[src/rtl/dmem_arb_pkg.sv]
// Shared types and constants for the data-memory arbiter.
package dmem_arb_pkg;

  typedef enum logic {
    PRIO0,
    PRIO1
  } arb_state_t;

  localparam int unsigned PORT_CPU   = 0;
  localparam int unsigned PORT_AUX   = 1;
  localparam int unsigned HOLD_CNT_W = 4;

endpackage

[src/rtl/dmem_arb_resp.sv]
// Per-port read-capture register: latches memory read data at the end of a
// read grant and pulses rvalid for exactly the following cycle.
module dmem_arb_resp #(
  parameter int unsigned DATA_W = 32
) (
  input  logic              clk,
  input  logic              reset_n,
  input  logic              rd_en,
  input  logic [DATA_W-1:0] mem_rdata,
  output logic              rvalid,
  output logic [DATA_W-1:0] rdata
);

  // Capture read data on a read grant; rdata holds until the next read.
  always_ff @(posedge clk or negedge reset_n) begin
    if (!reset_n) begin
      rvalid <= 1'b0;
      rdata  <= '0;
    end else begin
      rvalid <= rd_en;
      if (rd_en) begin
        rdata <= mem_rdata;
      end
    end
  end

endmodule

[src/rtl/dmem_arbiter.sv]
// Two-port arbiter for the single-ported data memory. Port 0 (CPU) has fixed
// priority; a starvation guard forces a port-1 grant after MAX_HOLD
// consecutive port-0 grants while port 1 waits.
module dmem_arbiter
  import dmem_arb_pkg::*;
#(
  parameter int unsigned ADDR_W   = 32,
  parameter int unsigned DATA_W   = 32,
  parameter int unsigned MAX_HOLD = 4
) (
  input  logic              clk,
  input  logic              reset_n,

  input  logic              req0,
  input  logic              we0,
  input  logic [ADDR_W-1:0] addr0,
  input  logic [DATA_W-1:0] wdata0,
  output logic              gnt0,
  output logic              rvalid0,
  output logic [DATA_W-1:0] rdata0,

  input  logic              req1,
  input  logic              we1,
  input  logic [ADDR_W-1:0] addr1,
  input  logic [DATA_W-1:0] wdata1,
  output logic              gnt1,
  output logic              rvalid1,
  output logic [DATA_W-1:0] rdata1,

  output logic [ADDR_W-1:0] memAddr,
  output logic [DATA_W-1:0] memWriteData,
  output logic              MemWrite,
  output logic              MemRead,
  input  logic [DATA_W-1:0] memReadData
);

  arb_state_t            state, state_nxt;
  logic [HOLD_CNT_W-1:0] hold_cnt, hold_cnt_nxt;
  logic [1:0]            gnt;

  // State and starvation counter registers.
  always_ff @(posedge clk or negedge reset_n) begin
    if (!reset_n) begin
      state    <= PRIO0;
      hold_cnt <= '0;
    end else begin
      state    <= state_nxt;
      hold_cnt <= hold_cnt_nxt;
    end
  end

  // Grant selection and next-state logic.
  // Reaching MAX_HOLD moves to PRIO1 with the counter already cleared, so
  // every exit from PRIO1 sees holdCnt = 0 without extra logic there.
  always_comb begin
    gnt          = '0;
    state_nxt    = PRIO0;
    hold_cnt_nxt = '0;
    if (reset_n) begin
      if (state == PRIO1 && req1) begin
        gnt[PORT_AUX] = 1'b1;
      end else if (req0) begin
        gnt[PORT_CPU] = 1'b1;
      end else if (req1) begin
        gnt[PORT_AUX] = 1'b1;
      end
      if (state == PRIO0 && gnt[PORT_CPU] && req1) begin
        if (hold_cnt == HOLD_CNT_W'(MAX_HOLD - 1)) begin
          state_nxt = PRIO1;
        end else begin
          hold_cnt_nxt = hold_cnt + 1'b1;
        end
      end
    end
  end

  assign gnt0 = gnt[PORT_CPU];
  assign gnt1 = gnt[PORT_AUX];

  // Memory drive: mux the granted port's qualifiers, all zero when idle.
  always_comb begin
    memAddr      = '0;
    memWriteData = '0;
    MemWrite     = 1'b0;
    MemRead      = 1'b0;
    if (gnt[PORT_AUX]) begin
      memAddr      = addr1;
      memWriteData = wdata1;
      MemWrite     = we1;
      MemRead      = ~we1;
    end else if (gnt[PORT_CPU]) begin
      memAddr      = addr0;
      memWriteData = wdata0;
      MemWrite     = we0;
      MemRead      = ~we0;
    end
  end

  dmem_arb_resp #(.DATA_W(DATA_W)) u_resp0 (
    .clk       (clk),
    .reset_n   (reset_n),
    .rd_en     (gnt0 & ~we0),
    .mem_rdata (memReadData),
    .rvalid    (rvalid0),
    .rdata     (rdata0)
  );

  dmem_arb_resp #(.DATA_W(DATA_W)) u_resp1 (
    .clk       (clk),
    .reset_n   (reset_n),
    .rd_en     (gnt1 & ~we1),
    .mem_rdata (memReadData),
    .rvalid    (rvalid1),
    .rdata     (rdata1)
  );

endmodule

[config.mk]
export PLATFORM = asap7
export DESIGN_NAME = dmem_arbiter
export DESIGN_NICKNAME = d
export VERILOG_FILES = /design/src/rtl/dmem_arb_pkg.sv /design/src/rtl/dmem_arb_resp.sv /design/src/rtl/dmem_arbiter.sv
export SDC_FILE = /design/constraint.sdc
export NUM_CORES = 1
export LEC_CHECK = 0
export BUFFER_PORTS_ARGS = -buffer_cell BUFx2_ASAP7_75t_R
export CAP_MARGIN = 10
export CORE_MARGIN = 1.5
export CORE_UTILIZATION = 47
export CORNER = TC
export DETAILED_ROUTE_END_ITERATION = 8
export GPL_TIMING_DRIVEN = 1
export PLACE_DENSITY = 0.88
export SETUP_SLACK_MARGIN = 5.0
export SLEW_MARGIN = 20
export SYNTH_ARGS = -nofsm -noshare
export SYNTH_HDL_FRONTEND = slang
export SYNTH_SLANG_ARGS = --single-unit
[constraint.sdc]
# times in ps, capacitances in fF
create_clock -name clk -period 330 [get_ports clk]
set_input_delay 0 -clock clk [delete_from_list [all_inputs] [get_ports clk]]
set_output_delay 0 -clock clk [all_outputs]
set_load 1 [all_outputs]
[After elaboration in Yosys (flattened, before gate mapping)]
Cells that the tools add are included.
Storage, ports and cells
  output and inout port bits: 134
  input bits: 166
  register bits: 71
  word-level logic and storage cells: 37
Operators by class
  add/sub/neg operators: 1
  equal/unequal tests: 1
  bitwise gates (word level): 5
  reduce and logical (&&, ||, !) cells: 3
  multiplexer cells: 21
Operator list (number)
  32-bit two-way mux: 4
  1-bit two-way mux: 13
  4-bit two-way mux: 3
  4-bit by 1-bit adder with 4-bit output, second input constant: 1
  4-bit by 2-bit == test with 1-bit output, second input constant: 1
  1-bit logical AND: 3
  1-bit inverter: 3
  1-bit AND: 2
  2-bit two-way mux: 1

[Depth between registers and ports, before layout]
Gate-level depths: netlist of the first run.
  word-level depth: 7
  mapped depth: 5
  gate-level depth less buffers: 4

[Modules after synthesis]
Synthesis of the first run repeated with hierarchy kept, for this count alone.
Unflattened totals
  cell total of the unflattened synthesis: 385
  area, all modules: 57.110 µm²
Modules (own cells, without submodules)
  dmem_arb_resp: times used 2, cells each 139, seq. area each 12.510 µm², area each 21.360 µm²
  dmem_arbiter: times used 1, cells each 107, seq. area each 1.895 µm², area each 14.390 µm²

[Least setup slack after synthesis of the first run]
No wires, ideal clock.
  path type: register to register
  start point: reg state
  end point: reg u_resp1.rdata[10]
  slack: 110.0 ps
  arrival time: 201.0 ps
  data required time: 311.0 ps
  path buffers: 1
  cell stages (with the launch flop): 6
  setup time: 19.0 ps
  clock period less this slack: 220.0 ps
  path through: DFFASRHQNx1 AND2x2 OR3x2 INVx3 BUFx3 AO21x1
On the way
  longest elaborated chain between the ends: 4
RTL lines
  from (decl): line dmem_arbiter.sv:37  | arb_state_t state, state_nxt;
  from (signal assigned): line dmem_arbiter.sv:47  | state <= state_nxt;
  1-bit logical AND: line dmem_arbiter.sv:60  | if (state == PRIO1 && req1) begin
  1-bit two-way mux: line dmem_arbiter.sv:60
  2-bit two-way mux: line dmem_arbiter.sv:59  | if (reset_n) begin
  1-bit AND: line dmem_arbiter.sv:111  | .rd_en (gnt1 & ~we1),
  to (signal assigned): line dmem_arb_resp.sv:22  | rdata <= mem_rdata;
  to (decl): line dmem_arb_resp.sv:11  | output logic [DATA_W-1:0] rdata
No other way between the ends.
A chain may end at the register's enable or synchronous reset.

[Worst setup path in the final report of the first run]
  start point: reg state
  end point: out MemRead
On the way
  longest elaborated chain between the ends: 6
  elaborated cells between the ends (all ways): 7
  those cells by class: 6 x mux; 1 x reduce/logical
RTL lines
  1-bit logical AND *: line dmem_arbiter.sv:60
  1-bit two-way mux: line dmem_arbiter.sv:60
  1-bit two-way mux: line dmem_arbiter.sv:59
  2-bit two-way mux *: line dmem_arbiter.sv:59
  1-bit two-way mux: line dmem_arbiter.sv:91  | end else if (gnt[PORT_CPU]) begin
  1-bit two-way mux *: line dmem_arbiter.sv:86  | if (gnt[PORT_AUX]) begin
  to (decl): line dmem_arbiter.sv:33  | output logic MemRead,
Every way passes the cells marked *; elsewhere a longest branch is shown, timed or not. The select of a mux whose other input is x is not followed.

==> metrics, run 1 <==
RSZ-0062 raised after global routing no; Pleak roughly 67 nW; hold path cells 4; TritonCTS Sinks a little over 70; Pre-antenna DRT Iters 4; status finished clean; worst skew pair latency slightly above 60 ps; Avg WL per Cell roughly 2.3 um; Die Y about 14 um; Fill cells 449; Vias/cell 6.32; vias in the first global route around 5800; largest area contributor in the netlist DFFASRHQNx1; most frequent cells in the layout BUFx2, DFFASRHQNx1, TIEHIx1; final worst-path cycle share 95.5%; final setup fails 0; # H-tree levels 3; dpl hpwl around 1.6 mm; initial detailed-routing violation count between 80 and 90; GRT Total Usage 13.6%; CTS tree built; setup TNS 0 ps; Async SR Flop Fraction 100%; critical path class reg2out; share of the synthesized area in the top cell type approximately half; Worst VDD drop 0.00518 V; # Post-CTS Setup Buffers 0; Slew Limit Fails 0; overall via count from detail_route around 6100; Least-Margin Pin Slew roughly 200 ps; Compound-Gate Fraction of Synth Area between 20% and 30%; multi-input logic area between 20 and 25 um^2; Setup Skew about 3.8 ps; Area Overhead vs Synth 68.7%; worst setup margin approximately 15 ps; most common cell after layout, fill and taps aside BUFx2; minimum clock period between 300 and 400 ps; Avg Cell Area, Syn around 0.14 um^2; Fin. Hold Viols 0; sequential-to-total area share from yosys stat about 50%; DP Cell Count between 800 and 900; Synth Flop Type DFFASRHQNx1; gpl congestion between 0.6 and 0.7; CP max FO 31; max_slew headroom 37.6%; Max Cap Viol 0; CTS buffer count 9; Port Buffers around 300; largest net degree at the start of global routing 67; number of synthesized register bits between 70 and 80; fmax around 3.2 GHz; min-delay worst type in2reg; Worst setup EP type output port; Synth Warn # 1; CTS root buf BUFx4; xor and xnor fraction of the mapped netlist area 0.296%; Setup WS pre-CTS approximately 80 ps; io pins 300; Crit path arrival time between 300 and 400 ps; Initial Util 48.1%; antenna cells 0; die width about 14 um; maximum clock insertion buffer count 2; cell area after synthesis ~54 um^2; Detail Route Antenna Nets 0; crit start category flip-flop; hold_ws 1.03 ps; Critical Path RT between 300 and 400 ps; Reg2Reg Depth 6; # rows 39; Clk pin slew, worst setup/hold paths ~24 ps; Die ar. 189 um^2; gr ovfl total 0; fraction of layout instances using a drive strength above 1 approximately three fifths; Simple-Gate Fraction of Synth Area roughly an eighth; final net count between 1000 and 1500; first-pass GRT wire length ~3.3 mm; FF+latch area between 20 and 30 um^2; top cells by area, synth DFFASRHQNx1, AO22x1, AND2x2; DRC viols 0; largest family of logic cells by synthesized area compound AO/OA/AOI/OAI gates; final WL approximately 2.2 mm; PD cells around 8300 mW/mm^2; CORE AREA 113 um^2; Syn Inst Count ~380; non-filler instance count after layout between 900 and 1000; distinct cell type count after synthesis 22; adder-cell share of the synthesized area 0%
-- per-stage QoR --
step	util, %	total power [mW]	area [um^2]
global route	81.2	0.779	91.4
CTS	81.1	0.749	91.3
finish	81.2	0.756	91.4
detailed placement	70.8	0.527	79.7
floorplan	-	0.409	57.2
global placement	70.8	0.523	79.7
-- layer usage --
layer | GRT usage, % | wire (um) | up-vias
M5 | 5.67 | 164 | 0
M3 | 27.4 | 1040 | 687
M7 | 0 | 0 | -
M2 | 26.5 | 627 | 3011
M1 | - | - | 2175
M6 | 0 | 0 | 0
M4 | 7.52 | 366 | 182
-- Yosys cell counts (2+ instances only) --
library cell and n:
DFFASRHQNx1 71, INVx1 69, AND2x2 65, AO22x1 65
AO21x1 61, BUFx2 19, BUFx6f 4, OA21x2 4
BUFx3 3, NAND2x1 3, OR2x2 3, AND4x1 2
AOI21x1 2, NOR2x1 2
-- critical path: stages, from the launching register on --
cell	delay (ps)
DFFASRHQNx1	69
AND2x2	32
OR3x2	44
BUFx3	41
NAND2x1	29
BUFx2	24
-- sequential cells by signal (all words and copies together) (netlist names) --
signal,cells
hold_cnt,4
u_resp0.rdata,32
u_resp1.rvalid,1
state,1
u_resp1.rdata,32
u_resp0.rvalid,1
-- report_power, final --
group	internal [mW]	switching, mW
Combinational	0.178	0.127
Sequential	0.252	0.0134
Clock	0.0918	0.0943
-- kinds of logic (layout without fill, tap and decap cells) --
| group | Yosys count | after routing |
|---|---|---|
| AOI/OAI and AO/OA | 134 | 134 |
| buffers and inverters | 96 | 525 |
| and+or+nand+nor | 78 | 78 |
| DFF | 71 | 71 |
| other | 1 | 71 |
| xor gates and xnor gates | 1 | 1 |
-- final timing paths --
kind | from | endpoint | slack (ps)
max | state$_DFF_PN0_ | MemRead | 15
min | req1 | state$_DFF_PN0_ | 1
max reg2reg | state$_DFF_PN0_ | u_resp1.rdata[27]$_DFFE_PN0P_ | 47
min reg2reg | hold_cnt[2]$_DFF_PN0_ | state$_DFF_PN0_ | 68
max in group asynchronous | reset_n | u_resp1.rdata[17]$_DFFE_PN0P_ | 235
min in group asynchronous | reset_n | hold_cnt[3]$_DFF_PN0_ | 6
-- cell type report --
type / count / share of cell area, %
Clock buffer: 12 / 1.68
Clock inverter: 3 / 0.303
Inverter: 70 / 3.38
Multi-Input combinational cell: 213 / 24.0
Sequential cell: 71 / 29.5
Tap cell: 78 / 2.49
Tie cell: 71 / 3.40
Timing Repair Buffer: 440 / 35.3
-- timing repair --
item	4_1_cts	5_1_grt
endpoints found under the hold margin	76	0
hold buffers	135	0
gates resized for setup	0	1
endpoints found under the setup margin	0	3
Note: power is estimated with default switching activity, not from simulation.
==> run 2, diff against run 1 <==
CORE_ASPECT_RATIO = 0.5   (was unset)
RECOVER_POWER = 25   (was unset)
SLEW_MARGIN = unset   (was 20)
==> metrics, run 2 (synthesis gave the netlist of run 1 again) <==
Regs by FF count u_resp0.rdata (32), u_resp1.rdata (32), hold_cnt (4); dpl hpwl 1.54 mm (-5.7%); status finished clean; Least-Margin Pin Slew 311 ps (+112 ps); # Post-CTS Setup Buffers 0 (unchanged); fin area 90.4 um^2 (-1.1%); Vias/cell 6.49 (+2.7%); non-filler instance count after layout 930 (-2.9%); PD cells 8480 mW/mm^2 (+2.4%); CP max FO 14 (-55%); min-delay worst type in2reg; Reg2Reg Depth 5 (-1); CTS root buf BUFx4; final worst-path cycle share 95.2% (-0.28 points); largest net degree at the start of global routing 72 (+7.5%); TritonCTS Sinks 71 (unchanged); Slew Limit Fails 0 (unchanged); Reg2Reg Launch Point state$_DFF_PN0_; fraction of layout instances using a drive strength above 1 60.0% (-0.41 points); Detail Route Antenna Nets 0 (unchanged); overall via count from detail_route 6038 (-0.28%); first-pass GRT wire length 3.27 mm (-1.0%); switching pwr 0.228 mW (-2.9%); initial detailed-routing violation count 174 (+100%); Port Buffers 299 (unchanged); Pint 0.539 mW (+3.2%); die width 18.2 um (+32%); final setup fails 0 (unchanged); Fill cells 451 (+0.45%); gr ovfl total 0 (unchanged); # rows 27 (-31%); Worst setup EP type output port; crit start category flip-flop; final design utilization 82.0% (+0.87 points); Pleak 66.8 nW (-0.54%); Avg WL per Cell 2.42 um (+5.6%); GRT Total Usage 13.6% (+0.021 points); maximum clock insertion buffer count 2 (unchanged); setup TNS 0 ps (unchanged); Die Y 10.6 um (-23%); sw frac 29.7% (-1.3 points); placed inst area 78.9 um^2 (-0.95%); hold path cells 4 (unchanged); Pre-antenna DRT Iters 4 (unchanged); WL M3 1.05 mm (+1.3%); DRC viols 0 (unchanged); most frequent cells in the layout BUFx2, DFFASRHQNx1, TIEHIx1; max_slew headroom 2.75% (-35 points); Max Cap Viol 0 (unchanged); Die ar. 193 um^2 (+2.1%); Clk pin slew, worst setup/hold paths 23 ps (about the same); Area Overhead vs Synth 66.9%; Setup Skew 4.70 ps (+0.890 ps); gpl congestion 0.562 (-9.1%); DP Cell Count 784 (-3.0%); total power 0.766 mW (+1.3%); CTS tree built; CTS buffer count 9 (unchanged); Gate power share 39.8% (-0.5 points); critical path class reg2out; M4 wire len 340 um (-7.1%); Worst VDD drop 0.00357 V (-31%); CORE AREA 110 um^2 (-2.1%); worst skew pair latency 63 ps (about the same); setup slack, reg-to-reg 39 ps (-8 ps); RSZ-0062 raised after global routing no; io pins 300 (unchanged); Worst Hold Endpoint hold_cnt[3]$_DFF_PN0_; min-delay src req1; Initial Util 49.2% (+1.0 points); # H-tree levels 3 (unchanged); Fin. Hold Viols 0 (unchanged); worst reg2reg endpoint u_resp1.rdata[21]$_DFFE_PN0P_; fmax 3.18 GHz (+0.30%); minimum clock period 314 ps (-0.935 ps); M2 Routed Length 639 um (+1.9%); Critical Path RT 330 ps (about the same); final WL 2.26 mm (+2.5%); final net count 1037 (-0.48%); Clock Power Share 25.4% (+0.8 points); register share of total power 34.8% (-0.3 points); Crit path arrival time 314 ps (about the same); vias in the first global route 5665 (-1.9%); antenna cells 0 (unchanged); most common cell after layout, fill and taps aside BUFx2
==> run 2: layout make-up <==
cell class	count	area [um^2]	share of cell area [%]
Clock inverter	1	0.0729	0.0806
Timing Repair Buffer	434	31.7	35.1
Multi-Input combinational cell	214	22.0	24.3
Tie cell	71	3.11	3.43
Tap cell	54	1.57	1.74
Clock buffer	15	1.92	2.13
Inverter	70	3.09	3.42
Sequential cell	71	26.9	29.8
==> run 2: through the flow <==
stage / setup slack, ps / hold WS [ps]
3_3_place_gp: 58.9 / 26.1
6_report: 15.7 / 3.26
2_1_floorplan: 110 / -21.2
4_1_cts: 10.3 / 0.191
5_1_grt: 10.3 / 2.73
3_5_place_dp: 53.2 / 26.4
==> run 2: timing repair <==
action	CTS	global route
hold buffers	129	0
endpoints found under the setup margin	0	12
hold endpoints to repair	69	0
resized for setup	0	2
==> run 2: worst max-delay path by stage <==
stage,endpoint,cells past startpoint,start
6_report,MemRead,5,state$_DFF_PN0_
5_1_grt,MemRead,5,state$_DFF_PN0_
4_1_cts,MemRead,5,state$_DFF_PN0_
3_5_place_dp,u_resp1.rdata[31]$_DFFE_PN0P_,4,state$_DFF_PN0_
3_3_place_gp,u_resp1.rdata[0]$_DFFE_PN0P_,4,state$_DFF_PN0_
2_1_floorplan,u_resp1.rdata[10]$_DFFE_PN0P_,5,state$_DFF_PN0_
==> run 2: worst max-delay path, stage by stage (launching register included) <==
cell and delay, ps:
DFFASRHQNx1 72, AND2x2 34, OR3x2 53, BUFx3 42
NAND2x1 19, BUFx2 23
==> run 2: layer usage <==
layer  vias up  part of all wire [%]  global-route usage [%]
M1        2168                     -                       -
M2        2991                    28                    25.7
M3         674                    47                    28.4
M4         205                    15                    5.83
M5           0                   9.8                    6.80
M6           0                     0                       0
M7           -                     0                       0
==> run 2: power by group through the flow <==
stage	combinational (mW)	sequential, mW	clock [mW]
floorplan	0.141	0.268	0
global placement	0.252	0.269	0
detailed placement	0.255	0.270	0
CTS	0.297	0.264	0.195
global route	0.319	0.268	0.202
finish	0.305	0.266	0.195
==> run 3, diff against run 2 <==
==> constraint.sdc (replaced) <==
# times in ps, capacitances in fF
create_clock -name clk -period 330 [get_ports clk]
set_input_delay 0 -clock clk [delete_from_list [all_inputs] [get_ports clk]]
set_output_delay 0 -clock clk [all_outputs]
set_load 2 [all_outputs]
==> metrics, run 3 (synthesis gave the netlist of run 1 again) <==
status finished clean; Setup Skew 4.14 ps (-0.560 ps); Worst VDD drop 0.00297 V (-17%); initial detailed-routing violation count 166 (-4.6%); most common cell after layout, fill and taps aside BUFx2; Die Y 10.6 um (unchanged); Vias/cell 6.60 (+1.7%); setup slack, reg-to-reg 42 ps (+3 ps); Die ar. 193 um^2 (unchanged); TritonCTS Sinks 71 (unchanged); Pleak 66.2 nW (-0.88%); max_slew headroom 2.65% (-0.098 points); CTS root buf BUFx4; Area Overhead vs Synth 66.2%; CTS tree built; final WL 2.22 mm (-1.7%); DRC viols 0 (unchanged); Fin. Hold Viols 0 (unchanged); Clk pin slew, worst setup/hold paths 26 ps (+3 ps); hold_ws 3.00 ps (-0.262 ps); Worst setup EP type output port; # H-tree levels 3 (unchanged); min-delay worst type in2reg; worst skew pair latency 63 ps (about the same); worst reg2reg endpoint u_resp1.rdata[19]$_DFFE_PN0P_; Avg WL per Cell 2.38 um (-1.7%); dpl hpwl 1.56 mm (+1.7%); Fill cells 455 (+0.89%); fmax 3.17 GHz (-0.43%); # rows 27 (unchanged); overall via count from detail_route 6142 (+1.7%); CTS buffer count 9 (unchanged); minimum clock period 316 ps (+1.36 ps); Slew Limit Fails 0 (unchanged); hold path cells 4 (unchanged); Worst Hold Endpoint hold_cnt[3]$_DFF_PN0_; die width 18.2 um (unchanged); FF+latch area 26.9 um^2 (unchanged); gpl congestion 0.561 (-0.34%); Critical Path RT 330 ps (about the same); crit start category flip-flop; antenna cells 0 (unchanged); io pins 300 (unchanged); multi-input logic area 22.0 um^2 (unchanged); Max Cap Viol 0 (unchanged); RSZ-0062 raised after global routing no; final net count 1037 (unchanged); vias in the first global route 5901 (+4.2%); most frequent cells in the layout BUFx2, DFFASRHQNx1, TIEHIx1; CP max FO 66 (+52); first-pass GRT wire length 3.24 mm (-0.80%); setup TNS 0 ps (unchanged); final worst-path cycle share 95.6% (+0.41 points); maximum clock insertion buffer count 2 (unchanged); fraction of layout instances using a drive strength above 1 60.0% (unchanged); Least-Margin Pin Slew 312 ps (+0.313 ps); # Post-CTS Setup Buffers 0 (unchanged); final setup fails 0 (unchanged); critical path class reg2out; Reg2Reg Launch Point state$_DFF_PN0_; GRT Total Usage 13.5% (-0.18 points); Port Buffers 299 (unchanged); gr ovfl total 0 (unchanged); PD cells 8480 mW/mm^2 (about the same); Reg2Reg Depth 5 (unchanged); largest net degree at the start of global routing 72 (unchanged); Pre-antenna DRT Iters 4 (unchanged); Initial Util 49.2% (unchanged); min-delay src req1; Detail Route Antenna Nets 0 (unchanged); CORE AREA 110 um^2 (unchanged); Crit path arrival time 316 ps (about the same); Regs by FF count u_resp0.rdata (32), u_resp1.rdata (32), hold_cnt (4)
[run 3: routing by layer]
metal	track usage [%]	routed length, um	part of all wire, %	vias to the layer above
M2	24.8	614	28	3059
M3	28.0	1050	47	710
M5	7.53	223	10	0
M4	5.65	333	15	205
M1	-	-	-	2168
M7	0	0	0	-
M6	0	0	0	0
[run 3: layout make-up]
class / instances / share of cell area (%)
Timing Repair Buffer: 434 / 35.2
Sequential cell: 71 / 29.9
Multi-Input combinational cell: 214 / 24.4
Tie cell: 71 / 3.45
Inverter: 70 / 3.43
Tap cell: 54 / 1.75
Clock buffer: 10 / 1.25
Clock inverter: 6 / 0.583
[run 3: metrics by stage]
stage / total power [mW] / worst slack [ps] / cell area [um^2] / util (%) / std cells
after floorplan: 0.432 / 110 / 57.2 / - / 451
after global placement: 0.544 / 59.0 / 78.9 / 71.6 / 784
after detailed placement: 0.548 / 53.8 / 78.9 / 71.6 / 784
after CTS: 0.753 / 12.4 / 89.9 / 81.5 / 928
after global routing: 0.786 / 9.17 / 90.0 / 81.7 / 930
final: 0.764 / 14.4 / 90.0 / 81.7 / 930
[run 3: worst max-delay path by stage]
stage                     from                       endpoint  slack, ps  cells past startpoint
2_1_floorplan  state$_DFF_PN0_  u_resp1.rdata[10]$_DFFE_PN0P_        110                      5
3_3_place_gp   state$_DFF_PN0_  u_resp1.rdata[31]$_DFFE_PN0P_         59                      4
3_5_place_dp   state$_DFF_PN0_  u_resp1.rdata[31]$_DFFE_PN0P_         54                      4
4_1_cts        state$_DFF_PN0_                        MemRead         12                      5
5_1_grt        state$_DFF_PN0_                        MemRead          9                      5
6_report       state$_DFF_PN0_                     memAddr[1]         14                      5
[run 3: power breakdown]
| group | internal, mW | total [mW] | switching (mW) |
|---|---|---|---|
| logic | 0.178 | 0.326 | 0.147 |
| clock network | 0.0706 | 0.172 | 0.101 |
| registers | 0.252 | 0.266 | 0.0142 |
[run 3: worst max-delay path, stage by stage, from the launching register on]
cell and delay, ps:
DFFASRHQNx1 70, AND2x2 32, NOR2x1 11, BUFx4 51, AO22x1 45, BUFx2 23
[run 3: timing repair]
action                                 4_1_cts  5_1_grt
setup endpoints to repair                    0       17
endpoints found under the hold margin       69        2
hold buffers                               128        1
gates resized for setup                      0        1
